===== src/rtl/sb_rx_pkt_engine.sv =====
// rtl/sb_rx_pkt_engine.sv - sideband receive engine: pattern detect, message decode, message FIFO
//
// Purpose:
//   Takes 64-bit deserialised sideband words and either looks for the start
//   pattern (pattern mode) or decodes header / data messages. Good messages go
//   into a first-word-fall-through FIFO with a registered head toward the
//   consumer; bad ones are reported with one-cycle pulses.
//
// Ports:
//   i_clk, i_rst            clock, asynchronous active-high reset
//   i_pattern_mode          1 = pattern-detect mode, 0 = message decode
//   i_word_valid, i_word    one-cycle strobe and 64-bit word from the deserialiser
//   o_pattern_detected      pulse on the 2nd consecutive PATTERN word
//   o_msg_valid/i_msg_ready FIFO head handshake
//   o_msg_*                 decoded fields of the FIFO head
//   o_parity_error          pulse, message discarded
//   o_unsup_opcode          pulse, header discarded
//   o_timeout               pulse, partial message discarded
//   o_drop_cnt              saturating count of messages dropped on FIFO overflow
//   o_fifo_level            occupied FIFO entries (0..FIFO_DEPTH)

module sb_rx_pkt_engine #(
   parameter int          DATA_BEATS  = 1,
   parameter int          FIFO_DEPTH  = 4,
   parameter int          TIMEOUT_CYC = 32,
   parameter logic [63:0] PATTERN     = 64'hAAAA_AAAA_AAAA_AAAA
) (
   input  logic                           i_clk,
   input  logic                           i_rst,
   input  logic                           i_pattern_mode,
   input  logic                           i_word_valid,
   input  logic [63:0]                    i_word,
   output logic                           o_pattern_detected,
   output logic                           o_msg_valid,
   input  logic                           i_msg_ready,
   output logic [4:0]                     o_msg_opcode,
   output logic [7:0]                     o_msg_code,
   output logic [7:0]                     o_msg_subcode,
   output logic [15:0]                    o_msg_info,
   output logic                           o_msg_has_data,
   output logic [64*DATA_BEATS-1:0]       o_msg_data,
   output logic                           o_parity_error,
   output logic                           o_unsup_opcode,
   output logic                           o_timeout,
   output logic [7:0]                     o_drop_cnt,
   output logic [$clog2(FIFO_DEPTH):0]    o_fifo_level
);

   localparam int DW = 64 * DATA_BEATS;
   // opcode(5) + code(8) + subcode(8) + info(16) + has_data(1) + payload
   localparam int MW = 38 + DW;
   localparam int PW = $clog2(FIFO_DEPTH);
   localparam int LW = PW + 1;
   localparam int CW = (DATA_BEATS > 1) ? $clog2(DATA_BEATS) : 1;

   localparam logic [4:0] OP_NODATA = 5'b10010;
   localparam logic [4:0] OP_DATA   = 5'b11011;

   typedef enum logic [1:0] {S_HDR, S_DATA, S_PAT} state_t;

   state_t          state;
   logic [63:0]     hdr;
   logic [CW-1:0]   beat_cnt;
   logic [DW-1:0]   data_buf;
   logic            dxor;
   logic [7:0]      idle_cnt;
   logic [1:0]      pat_cnt;
   logic            push_req;
   logic [MW-1:0]   push_msg;

   // ---------------------------------------------------------------
   // Decode helpers
   // ---------------------------------------------------------------
   logic            nodata_ok;
   logic            data_ok;
   logic            is_final;
   logic [DW-1:0]   data_full;

   always_comb begin
      nodata_ok = (i_word[62] == ^i_word[61:0]) && !i_word[63];
      // Final beat is not yet in data_buf / dxor, so fold it in here.
      data_ok   = (hdr[62] == ^hdr[61:0]) && (hdr[63] == (dxor ^ (^i_word)));
      is_final  = (beat_cnt == CW'(DATA_BEATS - 1));
      data_full = data_buf;
      for (int b = 0; b < DATA_BEATS; b++) begin
         if (beat_cnt == CW'(b)) data_full[b*64 +: 64] = i_word;
      end
   end

   // ---------------------------------------------------------------
   // Receive FSM
   // ---------------------------------------------------------------
   always_ff @(posedge i_clk or posedge i_rst) begin
      if (i_rst) begin
         state              <= S_HDR;
         hdr                <= '0;
         beat_cnt           <= '0;
         data_buf           <= '0;
         dxor               <= 1'b0;
         idle_cnt           <= '0;
         pat_cnt            <= '0;
         push_req           <= 1'b0;
         push_msg           <= '0;
         o_pattern_detected <= 1'b0;
         o_parity_error     <= 1'b0;
         o_unsup_opcode     <= 1'b0;
         o_timeout          <= 1'b0;
      end else begin
         push_req           <= 1'b0;
         o_pattern_detected <= 1'b0;
         o_parity_error     <= 1'b0;
         o_unsup_opcode     <= 1'b0;
         o_timeout          <= 1'b0;

         if (i_pattern_mode) begin
            // Pattern mode overrides everything; any partial message is
            // silently abandoned by simply leaving DATA.
            state    <= S_PAT;
            idle_cnt <= '0;
            if (i_word_valid) begin
               if (i_word == PATTERN) begin
                  if (pat_cnt == 2'd1) o_pattern_detected <= 1'b1;
                  if (pat_cnt != 2'd2) pat_cnt <= pat_cnt + 2'd1;
               end else begin
                  pat_cnt <= '0;
               end
            end
         end else begin
            pat_cnt <= '0;
            case (state)
               S_DATA: begin
                  if (i_word_valid) begin
                     idle_cnt <= '0;
                     dxor     <= dxor ^ (^i_word);
                     beat_cnt <= beat_cnt + CW'(1);
                     for (int b = 0; b < DATA_BEATS; b++) begin
                        if (beat_cnt == CW'(b)) data_buf[b*64 +: 64] <= i_word;
                     end
                     if (is_final) begin
                        state <= S_HDR;
                        if (data_ok) begin
                           push_req <= 1'b1;
                           push_msg <= {hdr[4:0], hdr[21:14], hdr[39:32],
                                        hdr[55:40], 1'b1, data_full};
                        end else begin
                           o_parity_error <= 1'b1;
                        end
                     end
                  end else if (idle_cnt == 8'(TIMEOUT_CYC - 1)) begin
                     // A strobe in this cycle would have taken the branch above.
                     o_timeout <= 1'b1;
                     idle_cnt  <= '0;
                     state     <= S_HDR;
                  end else begin
                     idle_cnt <= idle_cnt + 8'd1;
                  end
               end

               default: begin
                  // S_HDR, and S_PAT on the cycle pattern mode drops.
                  state <= S_HDR;
                  if (i_word_valid) begin
                     if (i_word[4:0] == OP_NODATA) begin
                        if (nodata_ok) begin
                           push_req <= 1'b1;
                           push_msg <= {i_word[4:0], i_word[21:14], i_word[39:32],
                                        i_word[55:40], 1'b0, {DW{1'b0}}};
                        end else begin
                           o_parity_error <= 1'b1;
                        end
                     end else if (i_word[4:0] == OP_DATA) begin
                        hdr      <= i_word;
                        beat_cnt <= '0;
                        dxor     <= 1'b0;
                        idle_cnt <= '0;
                        state    <= S_DATA;
                     end else begin
                        o_unsup_opcode <= 1'b1;
                     end
                  end
               end
            endcase
         end
      end
   end

   // ---------------------------------------------------------------
   // Message FIFO with registered head
   // ---------------------------------------------------------------
   logic [MW-1:0] mem [FIFO_DEPTH];
   logic [PW-1:0] wr_ptr;
   logic [PW-1:0] rd_ptr;
   logic          head_valid;
   logic [MW-1:0] head;
   logic          full;
   logic          do_pop;
   logic          do_push;
   logic          drop;

   always_comb begin
      full    = (o_fifo_level == LW'(FIFO_DEPTH));
      do_pop  = head_valid && i_msg_ready;
      do_push = push_req && (!full || do_pop);
      drop    = push_req && full && !do_pop;
   end

   always_ff @(posedge i_clk) begin
      if (do_push) mem[wr_ptr] <= push_msg;
   end

   always_ff @(posedge i_clk or posedge i_rst) begin
      if (i_rst) begin
         wr_ptr       <= '0;
         rd_ptr       <= '0;
         o_fifo_level <= '0;
         o_drop_cnt   <= '0;
         head_valid   <= 1'b0;
         head         <= '0;
      end else begin
         if (do_push) wr_ptr <= wr_ptr + PW'(1);
         if (do_pop)  rd_ptr <= rd_ptr + PW'(1);

         case ({do_push, do_pop})
            2'b10:   o_fifo_level <= o_fifo_level + LW'(1);
            2'b01:   o_fifo_level <= o_fifo_level - LW'(1);
            default: o_fifo_level <= o_fifo_level;
         endcase

         if (drop && (o_drop_cnt != 8'hFF)) o_drop_cnt <= o_drop_cnt + 8'd1;

         // The head entry stays counted in the level until popped; the next
         // entry is loaded into the head register on the following cycle.
         if (do_pop) begin
            head_valid <= 1'b0;
         end else if (!head_valid && (o_fifo_level != '0)) begin
            head_valid <= 1'b1;
            head       <= mem[rd_ptr];
         end
      end
   end

   assign o_msg_valid    = head_valid;
   assign o_msg_opcode   = head[MW-1  -: 5];
   assign o_msg_code     = head[MW-6  -: 8];
   assign o_msg_subcode  = head[MW-14 -: 8];
   assign o_msg_info     = head[MW-22 -: 16];
   assign o_msg_has_data = head[DW];
   assign o_msg_data     = head[DW-1:0];

endmodule

===== config.mk =====
export PLATFORM = ihp-sg13g2
export DESIGN_NAME = sb_rx_pkt_engine
export DESIGN_NICKNAME = d
export VERILOG_FILES = /design/src/rtl/sb_rx_pkt_engine.sv
export SDC_FILE = /design/constraint.sdc
export NUM_CORES = 1
export LEC_CHECK = 0
export ABC_CLOCK_PERIOD_IN_PS = 14200
export BUFFER_PORTS_ARGS = -buffer_cell sg13g2_buf_1
export CORE_ASPECT_RATIO = 1.5
export CORE_MARGIN = 35
export CORE_UTILIZATION = 35
export CTS_BUF_LIST = sg13g2_buf_4
export DETAILED_ROUTE_END_ITERATION = 10
export GPL_ROUTABILITY_DRIVEN = 0
export PLACE_DENSITY = 0.54
export SLEW_MARGIN = 0
export SYNTH_ARGS = -nofsm -noshare
export SYNTH_HDL_FRONTEND = slang
export SYNTH_SLANG_ARGS = --single-unit

===== constraint.sdc =====
create_clock -name i_clk -period 14.2 [get_ports i_clk]
set_input_delay 2.84 -clock i_clk [delete_from_list [all_inputs] [get_ports i_clk]]
set_output_delay 2.84 -clock i_clk [all_outputs]
set_load 0.03 [all_outputs]

==> results of run 1 <==
[worst max-delay path: stages]
cell and delay [ns]:
buf_1 0.18, xor2_1 0.18, xnor2_1 0.12, xnor2_1 0.25
xnor2_1 0.16, xnor2_1 0.15, xor2_1 0.23, xnor2_1 0.19
nor3_2 0.31, buf_1 0.22, buf_1 0.17, buf_1 0.16
buf_1 0.17, buf_1 0.19, buf_1 0.17, buf_1 0.16
nand3_1 0.12, o21ai_1 0.06
[metal layers]
layer / up-vias / track usage, % / part of all wire [%]
Metal5: - / 0 / 0.091
Metal4: 16 / 0.02370 / 0.85
Metal1: 9926 / - / -
Metal3: 209 / 11.66 / 46
Metal2: 8840 / 16.26 / 53
[power groups by stage]
| stage | Sequential [mW] | Clock (mW) | Combinational (mW) |
|---|---|---|---|
| final | 3.00 | 0.979 | 0.899 |
| after global routing | 3.01 | 1.07 | 0.959 |
| after CTS | 3.00 | 0.987 | 0.909 |
| after detailed placement | 3.04 | 0 | 0.905 |
| after global placement | 3.04 | 0 | 0.904 |
| after floorplan | 3.00 | 0 | 0.760 |
[area by class of cell]
cell class	count	area, um2	area share (%)
Antenna cell	1	5.443	0.008488
Clock buffer	177	2569	4.007
Clock inverter	48	290.3	0.4527
Inverter	70	382.8	0.5970
Multi-Input combinational cell	1288	20090	31.33
Sequential cell	711	34830	54.32
Tie cell	408	2961	4.618
Timing Repair Buffer	413	2997	4.674
[layout by cell type, fill, tap and decap left out, drive strengths merged]
cell type    n
a21o         8
a21oi       27
a221oi      17
a22oi        4
and2         8
and3         3
antennanp    1
buf        590
dfrbpq     711
inv        118
mux2       523
mux4       102
nand2      124
nand2b      25
nand3       73
nand3b       1
nand4       13
nor2        34
nor2b        6
nor3        14
nor4        12
o21ai      148
or2          2
or3          1
tiehi      408
xnor2      124
xor2        19
[state kept, by name (all words and copies together) (netlist names), 3 cells and up]
name and count:
mem 408, hdr 64, o_drop_cnt 8, o_fifo_level 3
head 102, push_msg 102, idle_cnt 8
[cell families after synthesis]
| family | Yosys count | synth area share [%] |
|---|---|---|
| other cells | 1 | 0.01254 |
| xor+xnor | 143 | 3.587 |
| flops | 711 | 60.19 |
| compound gates | 204 | 3.421 |
| buf+inv | 366 | 5.083 |
| simple gates | 316 | 4.590 |
| mux | 625 | 23.11 |
[path summary, 6_finish.rpt]
check / depth (start not counted) / slack (ns) / endpoint
min: 2 / 0.29 / mem[3][101]
min in group asynchronous: 2 / 2.62 / head[21]
min reg2reg: 2 / 0.29 / mem[3][101]
max: 18 / 8.64 / push_msg[58]
max reg2reg: 8 / 10.72 / head[70]
max in group asynchronous: 10 / 9.57 / head[63]
==> summary.txt, run 1 <==
Synth
  – Syn. warnings: 1
  – Synthesized instance count: 2366
  – Ranking of synthesized cells by area: dfrbpq_1, mux2_1, mux4_1
  – Synth area leader: dfrbpq_1
  – Top-count cell post-synth: dfrbpq_1
  – Commonest cells post-synth: dfrbpq_1, mux2_1, buf_1
  – Most used DFF post-synth: dfrbpq_1
  – Yosys top cell area share: 60.19%
  – Post-synthesis cell type count: 34
  – Seq/Total Area, Yosys: 60.19%
  – Yosys reg bits: 711
  – Avg Synthesized Cell Area: 24.46 um2
  – Mapped cell area: 57870 um2

Floorplan
  – Tap cells: 0
  – IO Pins: 187
  – Rows: 131
  – Die area: 228300 um2
  – Die Y-Extent: 568.0 um
  – Core ar.: 164200 um2
  – Die X: 402.0 um
  – Initial core utilization: 35.23%

CTS
  – Sinks on Clock Net: 711
  – Clock Latency Late Sink: 0.62 ns
  – CTS tree: built
  – CTS Hold Bufs: 0
  – Post-CTS sizing: 0
  – Clock transition at path regs: 0.05 ns
  – Root Buffer: buf_4
  – Cts bufs inserted: 166
  – Maximum buffer depth of the clock tree: 4
  – Setup bufs post-CTS: 0
  – H-tree depth: 5

Drt
  – Vias/cell: 6.095
  – Metal3 WL post-DR: 56480 um
  – Pre-antenna DRT Iters: 4
  – Routed len/inst: 39.03 um
  – Final wirelength: 121600 um
  – Post-route ant nets: 0
  – Metal2 wire length: 64000 um
  – Via count: 18991
  – Number of remaining DRC errors: 0
  – Metal4 Wirelength: 1036 um
  – Iter 0 DRT Violations: 705

Timing
  – RSZ-0062 raised after global routing: no
  – Clock period minus worst slack: 5.558 ns
  – Max-slew violation count: 0
  – Endpoints failing setup: 0
  – FMAX: 179.9 MHz
  – Final worst slack: 8.642 ns
  – Clk_skew: 0.02570 ns
  – Fin Setup TNS: 0 ns
  – Slew Limit Headroom: 66.98%
  – Final Hold Slack: 0.2863 ns
  – Least-Margin Pin Slew: 0.8280 ns
  – Hold Vio Cnt, Final: 0
  – Tcrit/Tclk final: 39.14%
  – Pins over their fanout limit: 2

Finish
  – Fin area: 64120 um2
  – Fin util: 39.04%
  – Layout Nets: 3127
  – Share of layout cells above drive strength 1: 6.260%
  – Fin cells: 3116
  – Fillers: 9782
  – Area grow syn2layout: 10.81%

Global route
  – Number of global-route vias before repair: 21216
  – Largest net degree at the start of global routing: 17
  – Global route overflow: 0
  – Total GRT Usage: 6.889%
  – Initial antenna violation count: 8
  – First-pass GRT wire length: 176100 um

Worst setup path
  – Reg2reg start: rd_ptr[0]
  – Worst Setup SP: i_word[37]
  – WP data arrival: 6.03 ns
  – Critical Path RT: 14.68 ns
  – Peak fanout along the critical path: 8
  – CP endpoint kind: flop
  – Crit path launch type: primary input
  – Critical path class: in -> reg

Job
  – Max-cap violations: 0

Placement
  – DP Worst Slack: 8.099 ns
  – Port buffer count: 186
  – Detail Placement HPWL: 94910 um
  – Area after DPL: 61260 um2
  – Placed Cells: 2890

Pwr
  – Clock share of power: 20.1%
  – Overall power: 4.879 mW
  – Max VDD drop: 3.179 mV
  – Psw: 0.9907 mW
  – Combinational group share of total power: 18.4%
  – Leak: 6581 nW
  – Sequential Power Share: 61.5%
  – Fraction of power spent switching nets: 20.30%
  – Int Power: 3.882 mW
  – Pwr Density: 76.09 nW/um2

Outcome
  – Status: finished, violations left
  – Violated checks: max-fanout violations

Worst hold path
  – Hold Crit Class: reg -> reg
  – Hold path start: mem[3][101]
Power figures use the tool's default switching activity.
==> run 2: changes to the inputs <==
--- a/config.mk
+++ b/config.mk
@@ -5,7 +5,8 @@
 export SDC_FILE = /design/constraint.sdc
 export NUM_CORES = 1
 export LEC_CHECK = 0
-export ABC_CLOCK_PERIOD_IN_PS = 14200
+export ABC_AREA = 1
+export ABC_CLOCK_PERIOD_IN_PS = 4600
 export BUFFER_PORTS_ARGS = -buffer_cell sg13g2_buf_1
 export CORE_ASPECT_RATIO = 1.5
 export CORE_MARGIN = 35
@@ -13,7 +14,7 @@
 export CTS_BUF_LIST = sg13g2_buf_4
 export DETAILED_ROUTE_END_ITERATION = 10
 export GPL_ROUTABILITY_DRIVEN = 0
-export PLACE_DENSITY = 0.54
+export PLACE_DENSITY = 0.56
 export SLEW_MARGIN = 0
 export SYNTH_ARGS = -nofsm -noshare
 export SYNTH_HDL_FRONTEND = slang
==> constraint.sdc (replaced) <==
create_clock -name i_clk -period 4.6 [get_ports i_clk]
set_input_delay 0.92 -clock i_clk [delete_from_list [all_inputs] [get_ports i_clk]]
set_output_delay 0.92 -clock i_clk [all_outputs]
set_load 0.03 [all_outputs]
==> run 2 against run 1 <==
  * The run still ends with max-fanout violations unresolved
  * Die area grew 3.0%
  * Cell count is 43% higher
  * Area after synthesis increased by 3.6%
  * Critical path depth is 2 lower
  * Largest power group unchanged
  * Highest routed layer unchanged
==> summary.txt, run 2 <==
Synth
  – Synthesized instance count: 3489
  – Yosys top cell area share: 58.12%
  – Mapped cell area: 59930 um2
  – Syn. warnings: 1
  – Commonest cells post-synth: o21ai_1, dfrbpq_1, nand2_1
  – Ranking of synthesized cells by area: dfrbpq_1, o21ai_1, nand2_1
  – Most used DFF post-synth: dfrbpq_1
  – Synth area leader: dfrbpq_1
  – Top-count cell post-synth: o21ai_1
  – Post-synthesis cell type count: 27
  – Seq/Total Area, Yosys: 58.12%
  – Avg Synthesized Cell Area: 17.18 um2
  – Yosys reg bits: 711

Finish
  – Max reg flops: 408
  – Layout Nets: 4453
  – Top Registers: mem (408), head (102), push_msg (102)
  – Share of layout cells above drive strength 1: 8.131%
  – Fillers: 10741
  – Fin area: 67660 um2
  – Most frequent cells in the layout: o21ai_1, dfrbpq_1, nand2_1
  – Commonest non-fill, non-tap cell in the layout: o21ai_1
  – Largest register by flop count: mem
  – Area grow syn2layout: 12.89%

Pwr
  – Max VDD drop: 11.03 mV
  – Overall power: 16.69 mW
  – Pwr Density: 246.6 nW/um2
  – Leak: 6588 nW

Placement
  – DP Worst Slack: 0.7589 ns
  – Detail Placement HPWL: 99680 um
  – Area after DPL: 64710 um2
  – Port buffer count: 186

Drt
  – Via count: 25101
  – Number of remaining DRC errors: 0
  – Routed len/inst: 28.35 um
  – Final wirelength: 126200 um
  – Iter 0 DRT Violations: 1030
  – Vias/cell: 5.637
  – Pre-antenna DRT Iters: 5
  – Metal3 WL post-DR: 57580 um
  – Metal4 Wirelength: 2757 um
  – Metal2 wire length: 65880 um
  – Post-route ant nets: 0

Worst setup path
  – Critical Path RT: 5.08 ns
  – Peak fanout along the critical path: 8
  – Crit path launch type: primary input
  – CP endpoint kind: flop
  – Critical path class: in -> reg
  – WP data arrival: 3.68 ns

CTS
  – Setup bufs post-CTS: 0
  – Clock Latency Late Sink: 0.61 ns
  – CTS tree: built
  – H-tree depth: 5
  – Sinks on Clock Net: 711
  – Post-CTS sizing: 0
  – Maximum buffer depth of the clock tree: 4
  – Clock transition at path regs: 0.05 ns
  – Cts bufs inserted: 166
  – Root Buffer: buf_4
  – CTS Hold Bufs: 0

Global route
  – Grt Metal3 use: 11.57%
  – Global route overflow: 0
  – Number of global-route vias before repair: 26169
  – Most Used Layer, Global Route: Metal2
  – Initial antenna violation count: 2
  – Global Route Metal4 Usage: 0.06642%
  – Metal2 Track Usage GR: 16.30%
  – Largest net degree at the start of global routing: 17
  – Total GRT Usage: 6.887%
  – First-pass GRT wire length: 188300 um

Timing
  – Final worst slack: 1.399 ns
  – Endpoints failing setup: 0
  – Fin Setup TNS: 0 ns
  – Hold Vio Cnt, Final: 0
  – Least-Margin Pin Slew: 0.8061 ns
  – Clock period minus worst slack: 3.201 ns
  – FMAX: 312.4 MHz
  – Max-slew violation count: 0
  – RSZ-0062 raised after global routing: no
  – Pins over their fanout limit: 2
  – Final Hold Slack: 0.2891 ns
  – Clk_skew: 0.02505 ns
  – Tcrit/Tclk final: 69.59%
  – Slew Limit Headroom: 67.85%

Outcome
  – Violated checks: max-fanout violations
  – Status: finished, violations left

Worst hold path
  – Hold Crit Class: reg -> reg

Floorplan
  – Die area: 235300 um2
  – Die X: 407.9 um
  – IO Pins: 187
  – Tap cells: 0
  – Die Y-Extent: 576.8 um
  – Rows: 133
  – Initial core utilization: 35.33%
  – Core ar.: 169600 um2

Job
  – Max-cap violations: 0
-- run 2: through the flow --
stage | cells | utilization [%]
2_1_floorplan | 3896 | -
5_1_grt | 4452 | 39.88
6_report | 4453 | 39.88
3_5_place_dp | 4216 | 38.15
3_3_place_gp | 4216 | 38.15
4_1_cts | 4452 | 39.88
-- run 2: kinds of logic (layout without fill, tap and decap cells) --
logic type             after synthesis  count (layout)  synth area share, %
flip-flops                         711             711                58.12
XOR/XNOR                           139             139                3.367
other                                1             409              0.01211
AO/OA/AOI/OAI                      927             927                14.04
buffers and inverters              548            1104                6.630
AND/OR/NAND/NOR                   1048            1048                14.35
multiplexers                       115             115                3.482
-- run 2: layout make-up --
| type | count | area [um2] | area share [%] |
|---|---|---|---|
| tie cells | 408 | 2961 | 4.377 |
| clock buffers | 177 | 2569 | 3.797 |
| repair buffers | 575 | 4204 | 6.214 |
| diodes | 1 | 5.443 | 0.008045 |
| clock inverters | 59 | 368.3 | 0.5444 |
| inverters | 293 | 1597 | 2.360 |
| multi-input cells | 2229 | 21120 | 31.22 |
| flip-flops and latches | 711 | 34830 | 51.48 |
-- run 2: path summary, 6_finish.rpt --
path                            slack [ns]          start  cells after the start             to
worst max-delay path                  1.40      i_word[7]                     16    push_msg[5]
worst min-delay path                  0.29  o_drop_cnt[6]                      1  o_drop_cnt[6]
worst max register to register        2.08         hdr[2]                     14   push_msg[25]
worst min register to register        0.29  o_drop_cnt[6]                      1  o_drop_cnt[6]
max in group asynchronous             2.75          i_rst                      7        hdr[37]
min in group asynchronous             0.68          i_rst                      2        hdr[45]
-- run 2: report_power, final --
group          switching (mW)  internal (mW)
combinational            2.93           1.45
sequential              0.198           9.08
clock                    1.56           1.47
-- run 2: routing by layer --
layer / up-vias / share of wire [%]
Metal5: - / 0.021
Metal4: 4 / 2.2
Metal3: 323 / 46
Metal2: 11288 / 52
Metal1: 13486 / -
-- run 2: worst max-delay path: stages --
cell and delay [ns]:
buf_1 0.19, xnor2_1 0.15, xnor2_1 0.12, xnor2_1 0.14
xnor2_1 0.33, nand2b_2 0.19, nand3_1 0.13, nand2_2 0.08
a21oi_1 0.08, a21oi_1 0.30, buf_2 0.22, buf_1 0.19
buf_1 0.21, buf_1 0.19, nand4_1 0.17, nand2_2 0.06
==> run 3: changes to the inputs <==
--- a/config.mk
+++ b/config.mk
@@ -6,7 +6,7 @@
 export NUM_CORES = 1
 export LEC_CHECK = 0
 export ABC_AREA = 1
-export ABC_CLOCK_PERIOD_IN_PS = 4600
+export ABC_CLOCK_PERIOD_IN_PS = 2850
 export BUFFER_PORTS_ARGS = -buffer_cell sg13g2_buf_1
 export CORE_ASPECT_RATIO = 1.5
 export CORE_MARGIN = 35
==> constraint.sdc (replaced) <==
create_clock -name i_clk -period 2.85 [get_ports i_clk]
set_input_delay 0.57 -clock i_clk [delete_from_list [all_inputs] [get_ports i_clk]]
set_output_delay 0.57 -clock i_clk [all_outputs]
set_load 0.03 [all_outputs]
==> run 3 against run 2 <==
  * The flow still finishes with violations (max-fanout violations)
  * Via count is 0.61% higher
  * Critical path depth is 1 higher
  * Sequential power is 62% higher
  * Clock power is 62% higher
  * Worst hold slack worse by 0.10 ns
  * Cell count is 2.1% higher
==> summary.txt, run 3 (synthesized netlist as in run 2, its figures left out) <==
Outcome
  – Status: finished, violations left
  – Violated checks: max-fanout violations

Pwr
  – Int Power: 20.44 mW
  – Clock share of power: 17.5%
  – Leak: 6522 nW
  – Overall power: 28.11 mW
  – Sequential Power Share: 53.2%
  – Combinational group share of total power: 29.3%
  – Psw: 7.662 mW
  – Fraction of power spent switching nets: 27.26%
  – Pwr Density: 407.4 nW/um2
  – Max VDD drop: 23.97 mV

Drt
  – Vias/cell: 5.553
  – Pre-antenna DRT Iters: 4
  – Via count: 25255
  – Routed len/inst: 27.72 um
  – Final wirelength: 126100 um
  – Iter 0 DRT Violations: 1047
  – Post-route ant nets: 0
  – Number of remaining DRC errors: 0

CTS
  – Root Buffer: buf_4
  – Setup bufs post-CTS: 0
  – Clock Latency Late Sink: 0.62 ns
  – Maximum buffer depth of the clock tree: 4
  – CTS tree: built
  – H-tree depth: 5
  – Post-CTS sizing: 0
  – Clock transition at path regs: 0.04 ns
  – Cts bufs inserted: 168
  – Sinks on Clock Net: 711

Floorplan
  – Die X: 407.9 um
  – Die area: 235300 um2
  – IO Pins: 187
  – Core ar.: 169600 um2
  – Initial core utilization: 35.33%
  – Rows: 133
  – Die Y-Extent: 576.8 um
  – Tap cells: 0

Worst setup path
  – Critical Path RT: 3.33 ns
  – Worst-path cell chain: buf_1 -> xnor2_1 -> xnor2_1 -> xnor2_1 -> xnor2_1 -> nand2b_2 -> nand3_1 -> nand3_1 -> nand3_1 -> nand3b_1 -> nand3_1 -> nand2_2 -> nand2_2 -> buf_4 -> buf_8 -> nand2_2 -> nand2_2
  – Setup slack, reg-to-reg: 0.83 ns
  – Reg2Reg Depth: 14
  – WP data arrival: 2.64 ns
  – CP endpoint kind: flop
  – Reg2reg start: hdr[13]
  – Critical path class: in -> reg
  – Slowest stage cell, crit path: xnor2_1
  – Crit path launch type: primary input
  – Critical Path Max Stage Delay: 0.25 ns
  – Peak fanout along the critical path: 8
  – Reg2reg end: push_msg[27]

Timing
  – Least-Margin Pin Slew: 0.5145 ns
  – Slew Limit Headroom: 79.48%
  – Pins over their fanout limit: 1
  – Clk_skew: 0.02764 ns
  – Tcrit/Tclk final: 75.65%
  – FMAX: 463.8 MHz
  – Endpoints failing setup: 0
  – Max-slew violation count: 0
  – Hold Vio Cnt, Final: 0
  – Final worst slack: 0.6940 ns
  – Fin Setup TNS: 0 ns
  – RSZ-0062 raised after global routing: no
  – Clock period minus worst slack: 2.156 ns

Finish
  – Fin area: 68990 um2
  – Share of layout cells above drive strength 1: 9.919%
  – Layout Nets: 4545
  – Largest register by flop count: mem
  – Commonest non-fill, non-tap cell in the layout: o21ai_1
  – Most frequent cells in the layout: o21ai_1, dfrbpq_1, nand2_1
  – Top Registers: mem (408), head (102), push_msg (102)
  – Area grow syn2layout: 15.11%
  – Max reg flops: 408
  – Fin util: 40.67%

Worst hold path
  – Hold Path Sink: push_msg[5]
  – Hold depth: 3
  – Hold path start: i_word[5]
  – Hold Crit Class: in -> reg

Placement
  – Detail Placement HPWL: 99980 um
  – Area after DPL: 65990 um2
  – DP Worst Slack: 0.002752 ns
  – Port buffer count: 186

Global route
  – Initial antenna violation count: 1
  – Largest net degree at the start of global routing: 17
  – Number of global-route vias before repair: 26276
  – Global route overflow: 0
  – Total GRT Usage: 6.900%
  – First-pass GRT wire length: 189300 um

Job
  – Max-cap violations: 0
-- run 3: worst max-delay path by stage --
stage / slack [ns] / from / end / cells after the start
after floorplan: 0.63 / i_word[24] / push_msg[52] / 21
after global placement: 0.02 / i_word[7] / push_msg[26] / 17
after detailed placement: 0.003 / i_word[7] / push_msg[26] / 17
after CTS: 0.67 / i_word[7] / push_msg[24] / 17
after global routing: 0.54 / i_word[7] / push_msg[24] / 19
final: 0.69 / i_word[7] / push_msg[27] / 17
-- run 3: cell type report --
| cell class | instances | area (um2) |
|---|---|---|
| fillers | 10700 | 100700 |
| flip-flops and latches | 711 | 34830 |
| multi-input cells | 2229 | 21120 |
| repair buffers | 665 | 5510 |
| tie cells | 408 | 2961 |
| clock buffers | 177 | 2569 |
| inverters | 293 | 1600 |
| clock inverters | 64 | 390.1 |
| diodes | 1 | 5.443 |
-- run 3: routing by layer --
layer | GRT usage, % | up-vias | wire [um]
Metal2 | 16.97 | 11320 | 69400
Metal3 | 11.09 | 252 | 54900
Metal4 | 0.04720 | 0 | 1757
Metal5 | 0 | - | 0
Metal1 | - | 13683 | -
-- run 3: power groups by stage --
stage	registers (mW)	logic [mW]	clock network (mW)
after global routing	15.0	9.13	5.44
after CTS	15.0	8.40	4.99
after global placement	15.2	8.33	0
after floorplan	15.6	4.51	0
final	15.0	8.24	4.91
after detailed placement	15.2	8.36	0
-- run 3: repair_timing --
| action | 4_1_cts | 5_1_grt |
|---|---|---|
| setup endpoints to repair | 0 | 0 |
| endpoints found under the hold margin | 0 | 2 |
| hold buffers | 0 | 2 |
-- run 3: stage by stage --
stage | hold slack (ns) | instances
global route | 0.03224 | 4547
floorplan | 0.2593 | 3896
finish | 0.1850 | 4548
global placement | 0.2727 | 4304
CTS | 0.02424 | 4545
detailed placement | 0.2729 | 4304
-- run 3: critical path, delay by kind of cell --
| kind | cells | cell delay [ns] |
|---|---|---|
| simple gates | 10 | 0.99 |
| xor+xnor | 4 | 0.64 |
| buf+inv | 3 | 0.44 |
